### src/rtl/sprite_engine.sv
// Single-sprite line engine: double-buffered registers, IDLE/DRAW/DONE scan FSM, registered pixel output.
// Optional feature: define SPRITE_COLLISION_EN for the sticky sprite/playfield collision flag.
module sprite_engine #(
  parameter int BIT_PIXELS = 4,
  parameter int X_MIN      = 96
) (
  input  logic       clk,
  input  logic       reset,
  input  logic       enable,
  input  logic [2:0] address,
  input  logic [7:0] data_in,
  input  logic       write_enable,
  output logic [7:0] data_out,
  input  logic [9:0] hpos,
  input  logic       in_hblank,
  input  logic       playfield_pixel,
  output logic       sprite_on,
  output logic [7:0] sprite_color
);

  typedef enum logic [1:0] {IDLE = 2'd0, DRAW = 2'd1, DONE = 2'd2} state_e;

  localparam int         CNT_W   = $clog2(BIT_PIXELS * 4 + 1);
  localparam logic [9:0] X_MIN_V = 10'(X_MIN);

  logic [7:0]       grp_p_q, grp_p_d, xlo_p_q, xlo_p_d, color_p_q, color_p_d;
  logic [1:0]       xhi_p_q, xhi_p_d;
  logic [2:0]       ctrl_p_q, ctrl_p_d;
  logic [7:0]       grp_a_q, grp_a_d, xlo_a_q, xlo_a_d, color_a_q, color_a_d;
  logic [1:0]       xhi_a_q, xhi_a_d;
  logic [2:0]       ctrl_a_q, ctrl_a_d;
  logic             hblank_q, hblank_d;
  state_e           state_q, state_d;
  logic [2:0]       bit_idx_q, bit_idx_d, disp_idx;
  logic [CNT_W-1:0] pix_cnt_q, pix_cnt_d, pix_last;
  logic             sprite_on_q, sprite_on_d;
  logic [7:0]       data_out_q, data_out_d;
  logic [9:0]       x_act, start_x;
  logic             wr_en, rd_en, transfer, coll_rd;
  int               span;

  assign wr_en    = enable & write_enable;
  assign rd_en    = enable & ~write_enable;
  assign transfer = in_hblank & ~hblank_q;
  assign x_act    = {xhi_a_q, xlo_a_q};
  assign start_x  = (x_act < X_MIN_V) ? X_MIN_V : x_act;

  // NOTE: every always_comb output gets a default first so no path can infer a latch.
  always_comb begin
    grp_p_d   = grp_p_q;
    xlo_p_d   = xlo_p_q;
    xhi_p_d   = xhi_p_q;
    ctrl_p_d  = ctrl_p_q;
    color_p_d = color_p_q;
    hblank_d  = in_hblank;
    if (wr_en) begin
      case (address)
        3'd0:    grp_p_d   = data_in;
        3'd1:    xlo_p_d   = data_in;
        3'd2:    xhi_p_d   = data_in[1:0];
        3'd3:    ctrl_p_d  = data_in[2:0];
        3'd4:    color_p_d = data_in;
        default: ;
      endcase
    end
    // Forwarding the pending next-values lets a write landing on the transfer edge win.
    grp_a_d   = transfer ? grp_p_d   : grp_a_q;
    xlo_a_d   = transfer ? xlo_p_d   : xlo_a_q;
    xhi_a_d   = transfer ? xhi_p_d   : xhi_a_q;
    ctrl_a_d  = transfer ? ctrl_p_d  : ctrl_a_q;
    color_a_d = transfer ? color_p_d : color_a_q;
  end

  always_comb begin
    case (ctrl_a_q[2:1])
      2'b00:   span = BIT_PIXELS;
      2'b01:   span = BIT_PIXELS * 2;
      default: span = BIT_PIXELS * 4;
    endcase
    pix_last = CNT_W'(span - 1);
  end

  always_comb begin
    state_d   = state_q;
    bit_idx_d = bit_idx_q;
    pix_cnt_d = pix_cnt_q;
    if (transfer) begin
      state_d   = IDLE;
      bit_idx_d = 3'd0;
      pix_cnt_d = '0;
    end else begin
      case (state_q)
        IDLE: if (!in_hblank && hpos == start_x) begin
          state_d   = DRAW;
          bit_idx_d = 3'd0;
          pix_cnt_d = '0;
        end
        DRAW: begin
          if (in_hblank) begin
            state_d = IDLE;
          end else if (pix_cnt_q == pix_last) begin
            pix_cnt_d = '0;
            if (bit_idx_q == 3'd7) state_d = DONE;
            else bit_idx_d = bit_idx_q + 3'd1;
          end else begin
            pix_cnt_d = pix_cnt_q + 1'b1;
          end
        end
        DONE:    ;
        default: state_d = IDLE;
      endcase
    end
    // The pixel is chosen from the post-transition position, so it appears one clock after its hpos.
    disp_idx    = ctrl_a_q[0] ? bit_idx_d : 3'd7 - bit_idx_d;
    sprite_on_d = (state_d == DRAW) && grp_a_q[disp_idx];
  end

`ifdef SPRITE_COLLISION_EN
  logic collision_q, collision_d;

  always_comb begin
    collision_d = collision_q;
    if (wr_en && address == 3'd5) collision_d = 1'b0;
    if (sprite_on_q && playfield_pixel) collision_d = 1'b1;
  end

  always_ff @(posedge clk or negedge reset) begin
    if (!reset) collision_q <= 1'b0;
    else        collision_q <= collision_d;
  end

  assign coll_rd = collision_q;
`else
  logic pf_unused;
  assign pf_unused = playfield_pixel;
  assign coll_rd   = 1'b0;
`endif

  always_comb begin
    data_out_d = data_out_q;
    if (rd_en) begin
      case (address)
        3'd0:    data_out_d = grp_a_q;
        3'd1:    data_out_d = xlo_a_q;
        3'd2:    data_out_d = {6'b0, xhi_a_q};
        3'd3:    data_out_d = {5'b0, ctrl_a_q};
        3'd4:    data_out_d = color_a_q;
        3'd5:    data_out_d = {7'b0, coll_rd};
        3'd6:    data_out_d = {6'b0, state_q};
        default: data_out_d = 8'h00;
      endcase
    end
  end

  // NOTE: sequential state uses non-blocking assignments so all flops update from pre-edge values.
  always_ff @(posedge clk or negedge reset) begin
    if (!reset) begin
      grp_p_q     <= '0;
      xlo_p_q     <= '0;
      xhi_p_q     <= '0;
      ctrl_p_q    <= '0;
      color_p_q   <= '0;
      grp_a_q     <= '0;
      xlo_a_q     <= '0;
      xhi_a_q     <= '0;
      ctrl_a_q    <= '0;
      color_a_q   <= '0;
      hblank_q    <= 1'b0;
      state_q     <= IDLE;
      bit_idx_q   <= '0;
      pix_cnt_q   <= '0;
      sprite_on_q <= 1'b0;
      data_out_q  <= '0;
    end else begin
      grp_p_q     <= grp_p_d;
      xlo_p_q     <= xlo_p_d;
      xhi_p_q     <= xhi_p_d;
      ctrl_p_q    <= ctrl_p_d;
      color_p_q   <= color_p_d;
      grp_a_q     <= grp_a_d;
      xlo_a_q     <= xlo_a_d;
      xhi_a_q     <= xhi_a_d;
      ctrl_a_q    <= ctrl_a_d;
      color_a_q   <= color_a_d;
      hblank_q    <= hblank_d;
      state_q     <= state_d;
      bit_idx_q   <= bit_idx_d;
      pix_cnt_q   <= pix_cnt_d;
      sprite_on_q <= sprite_on_d;
      data_out_q  <= data_out_d;
    end
  end

  assign data_out     = data_out_q;
  assign sprite_on    = sprite_on_q;
  assign sprite_color = color_a_q;

endmodule
### config.mk
export PLATFORM = asap7
export DESIGN_NAME = sprite_engine
export DESIGN_NICKNAME = d
export VERILOG_FILES = /design/src/rtl/sprite_engine.sv
export SDC_FILE = /design/constraint.sdc
export NUM_CORES = 1
export LEC_CHECK = 0
export BUFFER_PORTS_ARGS = -buffer_cell BUFx2_ASAP7_75t_R
export CORE_ASPECT_RATIO = 2
export CORE_UTILIZATION = 64
export CORNER = TC
export CTS_CLUSTER_SIZE = 40
export DETAILED_ROUTE_END_ITERATION = 10
export PLACE_DENSITY = 0.86
export SLEW_MARGIN = 10
export SYNTH_ARGS = -nofsm -noshare
export SYNTH_HDL_FRONTEND = slang
export SYNTH_SLANG_ARGS = --single-unit
### constraint.sdc
# times in ps, capacitances in fF
create_clock -name clk -period 700 [get_ports clk]
set_clock_uncertainty 5 [all_clocks]
set_input_delay 0 -clock clk [delete_from_list [all_inputs] [get_ports clk]]
set_output_delay 0 -clock clk [all_outputs]
set_load 5 [all_outputs]
==> results.py, run 1 <==
metrics = {
    "run_status": {
        "status": "finished with violations",
        "violations": "negative hold slack",
    },
    "sta": {
        "post-route-period-util_pct": 64.40,
        "setup_viol": 0,
        "worstMarginPinSlew_ps": 282.9,
        "fin_crit_ps": 450.8,
        "rsz0062_at_grt": "false",
        "hold_viol": 5,
        "fin_setup_tns_ps": 0,
        "slew_viol_final": 0,
        "fmax_mhz": 2218,
        "slew_headroom_pct": 11.60,
        "fin_ws_ps": 249.2,
        "holdWs_ps": -1.760,
    },
    "clock_network": {
        "tritoncts": "built",
        "cts_setup_buffers": 0,
        "htree_num_levels": 3,
        "cts_buffers": 9,
        "path_clk_slew_ps": 23,
        "cts_buffer_depth": 2,
        "cts_resized": 0,
        "cts.sinks": 78,
        "clk_latency_ps": 64,
        "clockRootBuffer": "BUFx4",
    },
    "drt": {
        "drc_errors": 0,
        "ant_nets": 0,
        "num_vias": 4751,
        "wl_mm": 1.401,
        "wl_m4_microns": 102,
        "first_pass_iters": 4,
        "wl_per_cell_microns": 1.984,
        "first_iter_violations": 90,
        "wl_m3_microns": 834,
        "via_per_inst": 6.729,
        "routedLengthm2_microns": 402,
    },
    "synth": {
        "synth_top_area_share_pct": 45.44,
        "synth_compound_area_share_pct": 24.38,
        "synth_comb_area_leader": "compound AO/OA/AOI/OAI gates",
        "syn_avg_cell_area_sq_um": 0.1452,
        "ys_seq_elements": 78,
        "synth_area_leader_cell": "DFFASRHQNx1",
        "synthTopCellsByArea": "DFFASRHQNx1 45%, OA21x2 7.4%, AO21x1 6.7%",
        "yosysWarnings": 1,
        "synthSimpleGateAreaFrac_pct": 21.62,
        "syn_area_sq_um": 65.07,
        "postSynthCellCount": 448,
        "ys_seq_area_share_pct": 45.44,
        "synth-adder-area-share_pct": 0,
        "ys_async_sr_fraction_pct": 100.0,
        "ys.flop_type": "DFFASRHQNx1",
        "yosysUniqueCellTypes": 38,
        "synth-xor-area-share_pct": 3.227,
    },
    "final_layout": {
        "n_antenna_cell": 0,
        "stdcell_area_sq_um": 77.61,
        "area_growth_pct": 19.27,
        "final_common_cell": "BUFx2",
        "drive_gt1_share_pct": 37.04,
        "n_fill_cell": 479,
        "final_cell_mix": "86 x BUFx2, 78 x DFFASRHQNx1, 78 x TIEHIx1",
        "fin_nets": 625,
    },
    "setup_path": {
        "slowest_stage": "DFFASRHQNx1",
        "crit_path_start_kind": "flip-flop",
        "cp_data_arrival_time_ps": 493,
        "worst-path-max-fanout": 11,
        "cp_cell_sequence": "AND3x2 > AO21x1 > XNOR2x2 > OR5x1 > OR3x2 > AND2x2 > AO21x1 > XOR2x2 > AND2x2",
        "path_buf_inv": 0,
        "crit_required_ps": 742,
        "crit_family": "simple AND/OR/NAND/NOR gates",
        "endpoint_kind": "flip-flop",
        "max_stage_delay_ps": 74,
        "path_class": "flip-flop to flip-flop",
    },
    "floorplan": {
        "num_rows": 52,
        "die_area_sq_um": 148.4,
        "boundaryPins": 44,
        "start_util_pct": 65.52,
        "core_sq_um": 99.32,
        "die_y_microns": 16.26,
        "die_x_microns": 9.129,
    },
    "job": {
        "maxCapViolations": 0,
    },
    "placed_design": {
        "dpl_cell_area_sq_um": 72.77,
        "routabilityCongestion": 0.6056,
        "dp_hpwl_mm": 1.034,
        "port_buffers": 42,
        "pre_cts_slack_ps": 258.8,
    },
    "power": {
        "leakage_nw": 51.59,
        "p_per_area_nw_per_um2": 4540,
        "vdd_drop_max_v": 0.001152,
        "total_power_mw": 0.3523,
    },
    "global_routing": {
        "grt_max_degree": 79,
        "grt_usage_pct": 11.78,
        "grt_pass1_wl_mm": 2.204,
        "grt_pass1_vias": 4526,
        "grt_remaining_overflow": 0,
    },
    "hold_path": {
        "min_path_type": "primary input to async pin",
    },
}
flip-flops by register name, summed over array words and instances, names as in the netlist, 3 cells and up:
signal	count
grp_a_q	8
ctrl_p_q	3
data_out	8
grp_p_q	8
xlo_a_q	8
bit_idx_q	3
color_p_q	8
xlo_p_q	8
ctrl_a_q	3
sprite_color	8
pix_cnt_q	5
cells by family after synthesis:
group | after synthesis
buffers and inverters | 60
AO/OA/AOI/OAI | 145
other | 1
XOR/XNOR | 13
AND/OR/NAND/NOR | 151
flip-flops | 78
power breakdown:
group,leakage [nW],internal [mW],switching (mW)
logic,35.6,0.0572,0.0546
clock network,2.09,0.0404,0.0444
registers,13.9,0.137,0.0187
total,51.6,0.235,0.118
tightest hold or removal path, cell delays in order:
cell	delay, ps
BUFx2	13
BUFx2	16
BUFx2	16
BUFx3	69
routing by layer:
layer	vias to the layer above	GRT usage, %	part of all wire [%]
M6	0	0	0
M1	1763	-	-
M5	0	4.723	4.4
M3	313	28.81	60
M7	-	0	0
M4	59	2.369	7.3
M2	2616	20.72	29
metrics by stage:
step           instances  util, %
6_report             706    78.14
3_5_place_dp         648    73.27
2_1_floorplan        525        -
4_1_cts              705    78.07
5_1_grt              706    78.14
3_3_place_gp         648    73.27
cell usage after synthesis, types with 7 or more instances:
cell type	number
BUFx2	21
AO32x1	7
XNOR2x2	7
AND3x1	7
OA211x2	8
OR2x2	9
AO21x1	50
OR3x1	18
AND2x2	28
INVx1	36
NAND2x1	47
NOR2x1	23
OAI21x1	9
OA21x2	47
DFFASRHQNx1	78
final cells by class:
cell class / count / area (sq um) / share of cell area, %
clock buffers: 13 / 1.516 / 1.954
clock inverters: 2 / 0.1895 / 0.2442
inverters: 36 / 1.575 / 2.029
multi-input cells: 309 / 32.03 / 41.27
flip-flops and latches: 78 / 29.57 / 38.10
well taps: 104 / 3.033 / 3.908
tie cells: 78 / 3.412 / 4.396
repair buffers: 86 / 6.284 / 8.097
final timing paths:
check | start | endpoint | slack, ps | depth (start not counted)
setup / recovery | xhi_a_q[1] | pix_cnt_q[2] | 249 | 9
hold / removal | reset | pix_cnt_q[2] | -2 | 4
setup reg to reg | xhi_a_q[1] | pix_cnt_q[2] | 249 | 9
hold reg to reg | data_out[2] | data_out[2] | 53 | 1
max in group asynchronous | reset | grp_a_q[5] | 608 | 4
min in group clk | address[1] | data_out[2] | 4 | 5
what timing repair did:
item                                    CTS  global route
hold buffers                             42             1
endpoints found under the setup margin    0             0
hold endpoints to repair                127             8
No activity file was read; power rests on OpenSTA's default activity.
==> inputs of run 2 (changes only) <==
ABC_AREA = 1   (was default)
CORE_UTILIZATION = 55   (was 64)
PLACE_DENSITY = 0.79   (was 0.86)
clock period = 375 ps   (was 700 ps; I/O delays follow)
==> run 2 against run 1 <==
The flow now finishes without violations. Global-route usage shrank 1.7 points. Non-clock buffer count grew 12. Power grew 110%. Die area grew 17%. Combinational power grew to 2.6 times the previous value. Critical endpoint unchanged. Sequential share of layout area shrank 2.2 points. Routed wire length shrank 1.8%. Flip-flop and latch count is the same. Final area grew 6.3%. Count of clock-buffer cells in the layout shrank 3.
==> results.py, run 2 <==
metrics = {
    "global_routing": {
        "grt_pass1_vias": 4587,
        "grt_usage_pct": 10.06,
        "grt_max_degree": 62,
        "grt_remaining_overflow": 0,
        "grt_pass1_wl_mm": 2.253,
    },
    "setup_path": {
        "cp_data_arrival_time_ps": 407,
        "r2r_start": "xhi_a_q[0]",
        "path_class": "flip-flop to flip-flop",
        "worstSetupEndpoint": "pix_cnt_q[2]",
        "r2r-end": "pix_cnt_q[2]",
        "crit_start": "xhi_a_q[0]",
        "r2r_cells": 13,
        "crit_path_start_kind": "flip-flop",
        "crit_required_ps": 418,
        "worst-path-max-fanout": 8,
        "endpoint_kind": "flip-flop",
        "ff2ff_setup_slack_ps": 11,
    },
    "power": {
        "p_per_area_nw_per_um2": 9024,
        "p_sw_mw": 0.2894,
        "vdd_drop_max_v": 0.002756,
        "leakage_nw": 51.83,
        "clkPwrFrac_pct": 21.6,
        "p_sw_share_pct": 38.89,
        "power_frac_seq_pct": 39.5,
        "p_int_mw": 0.4547,
        "combPwrFrac_pct": 38.9,
    },
    "clock_network": {
        "path_clk_slew_ps": 27,
        "clk_latency_ps": 66,
        "cts_buffer_depth": 2,
        "htree_num_levels": 3,
        "cts_buffers": 9,
        "cts_resized": 0,
        "cts.sinks": 78,
        "tritoncts": "built",
        "clockRootBuffer": "BUFx4",
    },
    "drt": {
        "first_iter_violations": 119,
        "wl_per_cell_microns": 1.753,
        "num_vias": 4699,
        "wl_mm": 1.376,
        "via_per_inst": 5.986,
        "drc_errors": 0,
        "first_pass_iters": 4,
        "ant_nets": 0,
    },
    "synth": {
        "postSynthCellCount": 499,
        "synth_comb_area_leader": "simple AND/OR/NAND/NOR gates",
        "yosysUniqueCellTypes": 30,
        "yosysMostFrequentCell": "INVx1",
        "synth-adder-area-share_pct": 0,
        "syn_area_sq_um": 67.72,
        "synthTopCellsByCount": "89 x INVx1, 78 x DFFASRHQNx1, 69 x NOR2x1, 57 x AO21x1, 40 x NAND2x1",
        "synthTopCellsByArea": "DFFASRHQNx1 44%, NOR2x1 8.9%, AO21x1 7.4%",
        "ys_seq_elements": 78,
        "syn_avg_cell_area_sq_um": 0.1357,
        "ys_seq_area_share_pct": 43.66,
        "synth_area_leader_cell": "DFFASRHQNx1",
        "synthSimpleGateAreaFrac_pct": 22.45,
        "ys.flop_type": "DFFASRHQNx1",
        "synth-xor-area-share_pct": 4.026,
        "synth_top_area_share_pct": 43.66,
        "yosysWarnings": 1,
        "ys_async_sr_fraction_pct": 100.0,
        "synth_compound_area_share_pct": 21.36,
    },
    "sta": {
        "fmax_mhz": 2746,
        "worstMarginPinSlew_ps": 199.0,
        "fin_ws_ps": 10.87,
        "rsz0062_at_grt": "false",
        "hold_viol": 0,
        "setup_viol": 0,
        "slew_viol_final": 0,
        "fin_setup_tns_ps": 0,
        "holdWs_ps": 1.625,
        "fin_crit_ps": 364.1,
        "post-route-period-util_pct": 97.10,
        "slew_headroom_pct": 37.81,
    },
    "final_layout": {
        "n_antenna_cell": 0,
        "fin_nets": 693,
        "final_cell_mix": "89 x INVx1, 84 x BUFx2, 78 x DFFASRHQNx1, 78 x TIEHIx1, 69 x NOR2x1",
        "n_fill_cell": 653,
        "final_common_cell": "INVx1",
        "drive_gt1_share_pct": 27.12,
        "area_growth_pct": 21.77,
    },
    "placed_design": {
        "pre_cts_slack_ps": -6.761,
        "port_buffers": 42,
        "routabilityCongestion": 0.5822,
        "dp_hpwl_mm": 1.079,
    },
    "hold_path": {
        "min_path_type": "primary input to flip-flop",
    },
    "floorplan": {
        "start_util_pct": 56.59,
        "boundaryPins": 44,
        "core_sq_um": 119.7,
        "die_y_microns": 17.69,
        "num_rows": 57,
        "die_area_sq_um": 174.2,
        "die_x_microns": 9.846,
    },
    "run_status": {
        "status": "finished clean",
    },
    "job": {
        "maxCapViolations": 0,
    },
}
[run 2: changes by cell type in the layout (fill, tap and decap cells not counted), sizes merged, moves of 8 or more]
cell   delta
AOI21    +11
AND2     -20
OA21     -27
OR2       -9
OAI21    +14
OR3      -15
NOR2     +52
BUF       +9
XOR2      +8
INV      +57
[run 2: layout make-up]
class	instances	area (sq um)	area share, %
clock buffers	10	1.094	1.326
repair buffers	98	7.582	9.194
well taps	114	3.324	4.031
flip-flops and latches	78	29.57	35.86
inverters	91	4.024	4.880
tie cells	78	3.412	4.137
multi-input cells	310	32.40	39.29
clock inverters	6	1.064	1.291
[run 2: worst max-delay path, cell delays in order, from the launching register on]
cell,delay [ps]
DFFASRHQNx1,68
BUFx6f,27
NAND3x2,28
OAI21x1,23
NAND2x1,19
NAND2x1,12
NOR2x1,17
NAND2x2,12
NOR2x2,14
NAND2x1,13
OA211x2,47
NOR2x2,19
AO21x1,19
AND2x2,20
[run 2: cells by family after synthesis]
group,after synthesis
compound gates,137
xor+xnor,17
buf+inv,110
flops,78
other cells,1
simple gates,156
[run 2: power groups by stage]
stage / Clock, mW / Sequential [mW] / Combinational (mW)
global placement: 0 / 0.303 / 0.261
global route: 0.169 / 0.296 / 0.303
CTS: 0.162 / 0.295 / 0.286
finish: 0.161 / 0.294 / 0.289
detailed placement: 0 / 0.304 / 0.265
floorplan: 0 / 0.297 / 0.224
[run 2: what timing repair did]
action / CTS / global route
setup buffers: 2 / 3
pin swaps: 0 / 8
endpoints found under the hold margin: 118 / 0
hold buffers: 42 / 0
setup endpoints to repair: 3 / 4
[run 2: worst min-delay path by stage]
stage | start | to | slack (ps) | cells after the start
4_1_cts | address[0] | data_out[0] | 1 | 4
2_1_floorplan | reset | bit_idx_q[0] | -26 | 0
3_5_place_dp | in_hblank | hblank_q | 5 | 1
3_3_place_gp | in_hblank | hblank_q | 5 | 1
6_report | in_hblank | hblank_q | 2 | 5
5_1_grt | hpos[3] | state_q[0] | 2 | 5
[run 2: routing by layer]
metal,up-vias,routed length [microns],global-route usage [%]
M1,1837,-,-
M2,2552,418,19.28
M3,264,787,22.98
M4,46,100,2.227
M5,0,69,4.103
M6,0,0,0
M7,-,0,0
[run 2: per-stage QoR]
step	util [%]	cells	total power, mW	instance area, sq um
after floorplan	-	576	0.5209	71.09
after global placement	64.04	722	0.5644	76.63
after detailed placement	64.04	722	0.5697	76.63
after CTS	68.64	782	0.7429	82.14
after global routing	68.91	785	0.7692	82.46
final	68.91	785	0.7442	82.46
==> inputs of run 3 (changes only) <==
REMOVE_ABC_BUFFERS = 1   (was default)
==> run 3 against run 2 <==
Routed wire length grew 0.15%. Sequential share of layout area rose by 0.24 points. Combinational power decreased by 2%. Clock power about the same. Flip-flop and latch count stayed put. Non-clock buffer count shrank 1. Final area shrank 0.67%. Largest cell class unchanged. Largest power group unchanged.
==> results.py, run 3 (same netlist as run 2, synthesis figures left out) <==
metrics = {
    "run_status": {
        "status": "finished clean",
    },
    "setup_path": {
        "cp_cell_sequence": "NAND3x2 > OAI21x1 > XOR2x2 > AND3x1 > AOI21x1 > OAI21x1 > XOR2x2 > AOI21x1 > OAI21x1 > AOI21x1",
        "endpoint_kind": "flip-flop",
        "slowest_stage": "DFFASRHQNx1",
        "worst-path-max-fanout": 6,
        "cp_data_arrival_time_ps": 413,
        "path_class": "flip-flop to flip-flop",
        "max_stage_delay_ps": 89,
        "path_buf_inv": 0,
        "crit_path_start_kind": "flip-flop",
        "crit_family": "compound AO/OA/AOI/OAI gates",
        "crit_required_ps": 417,
    },
    "drt": {
        "wl_mm": 1.378,
        "wl_per_cell_microns": 1.758,
        "drc_errors": 0,
        "first_pass_iters": 3,
        "ant_nets": 0,
        "first_iter_violations": 104,
        "via_per_inst": 6.138,
        "num_vias": 4812,
    },
    "global_routing": {
        "grt_remaining_overflow": 0,
        "grt_usage_pct": 9.929,
        "grt_pass1_wl_mm": 2.227,
        "grt_max_degree": 59,
        "grt_pass1_vias": 4722,
    },
    "clock_network": {
        "cts_buffers": 9,
        "cts.sinks": 78,
        "path_clk_slew_ps": 26,
        "clockRootBuffer": "BUFx4",
        "tritoncts": "built",
        "clk_latency_ps": 64,
        "cts_buffer_depth": 2,
        "htree_num_levels": 3,
    },
    "sta": {
        "fin_crit_ps": 371.6,
        "slew_viol_final": 0,
        "hold_viol": 0,
        "worstMarginPinSlew_ps": 201.7,
        "fin_ws_ps": 3.391,
        "post-route-period-util_pct": 99.10,
        "setup_viol": 0,
        "fmax_mhz": 2691,
        "rsz0062_at_grt": "true",
        "slew_headroom_pct": 36.96,
    },
    "final_layout": {
        "stdcell_area_sq_um": 81.91,
        "final_cell_mix": "89 x INVx1, 84 x BUFx2, 78 x DFFASRHQNx1, 78 x TIEHIx1, 67 x NOR2x1",
        "final_cell_count_no_fill": 784,
        "final_core_util_pct": 68.45,
        "n_antenna_cell": 0,
        "final_common_cell": "INVx1",
        "area_growth_pct": 20.95,
        "drive_gt1_share_pct": 27.31,
        "fin_nets": 692,
    },
    "floorplan": {
        "core_sq_um": 119.7,
        "start_util_pct": 56.59,
        "boundaryPins": 44,
        "num_rows": 57,
        "die_y_microns": 17.69,
        "die_area_sq_um": 174.2,
        "die_x_microns": 9.846,
    },
    "placed_design": {
        "dpl_cell_area_sq_um": 76.72,
        "dp_hpwl_mm": 1.047,
        "routabilityCongestion": 0.5845,
        "pre_cts_slack_ps": 2.629,
        "port_buffers": 42,
        "placedCellCount": 723,
    },
    "power": {
        "p_per_area_nw_per_um2": 9044,
        "vdd_drop_max_v": 0.002714,
        "total_power_mw": 0.7408,
        "leakage_nw": 51.70,
    },
    "hold_path": {
        "min_path_type": "primary input to flip-flop",
    },
    "job": {
        "maxCapViolations": 0,
    },
}
[run 3: cell types whose count changed in the layout (fill, tap and decap cells not counted), moves of 2 or more]
cell    previous run  this run
BUFx3             10        13
BUFx6f             4         1
BUFx10             0         2
NOR2x1            69        67
NOR2x2             6         8
[run 3: path summary, 6_finish.rpt]
path / from / to / slack, ps / depth (start not counted)
hold reg to reg: grp_p_q[4] / grp_p_q[4] / 64 / 2
max in group asynchronous: reset / grp_a_q[6] / 306 / 5
min in group asynchronous: reset / grp_a_q[1] / 15 / 6
setup reg to reg: xlo_a_q[7] / sprite_on / 3 / 10
hold / removal: data_in[4] / grp_p_q[4] / 4 / 6
setup / recovery: xlo_a_q[7] / sprite_on / 3 / 10
[run 3: area by class of cell]
type                            instances  area [sq um]
Tap cell                              114         3.324
Sequential cell                        78         29.57
Clock inverter                          4        0.3353
Multi-Input combinational cell        310         32.51
Fill cell                             672         37.76
Timing Repair Buffer                   97         7.334
Inverter                               91         4.024
Tie cell                               78         3.412
Clock buffer                           12         1.400
[run 3: metrics by stage]
stage | hold WS [ps] | TNS (ps)
after floorplan | -26.16 | -37.88
after global placement | 5.941 | 0
after detailed placement | 5.991 | 0
after CTS | 3.020 | 0
after global routing | 3.307 | -15.62
final | 4.154 | 0
[run 3: worst min-delay path: cells and delay by family]
family                 cells  cell delay [ps]
AO/OA/AOI/OAI              1               18
AND/OR/NAND/NOR            1               12
buffers and inverters      4               60
[run 3: per-layer routing]
metal  routed length, microns  global-route usage, %  vias up  share of wire [%]
M1                          -                      -     1835                  -
M2                        421                  18.16     2654                 31
M3                        808                  23.95      281                 59
M4                         94                  2.018       42                6.8
M5                         54                  3.408        0                3.9
M6                          0                      0        0                  0
M7                          0                      0        -                  0
[run 3: timing repair]
action / in CTS / in global routing
setup endpoints to repair: 0 / 4
setup buffers: 0 / 4
resized for setup: 0 / 2
hold buffers: 41 / 0
endpoints found under the hold margin: 93 / 0
[run 3: power breakdown]
group          internal [mW]  leakage, nW  total, mW  switching [mW]
Clock                 0.0729         2.14      0.162          0.0888
Sequential             0.265         13.3      0.295          0.0293
Combinational          0.124         36.3      0.284           0.160
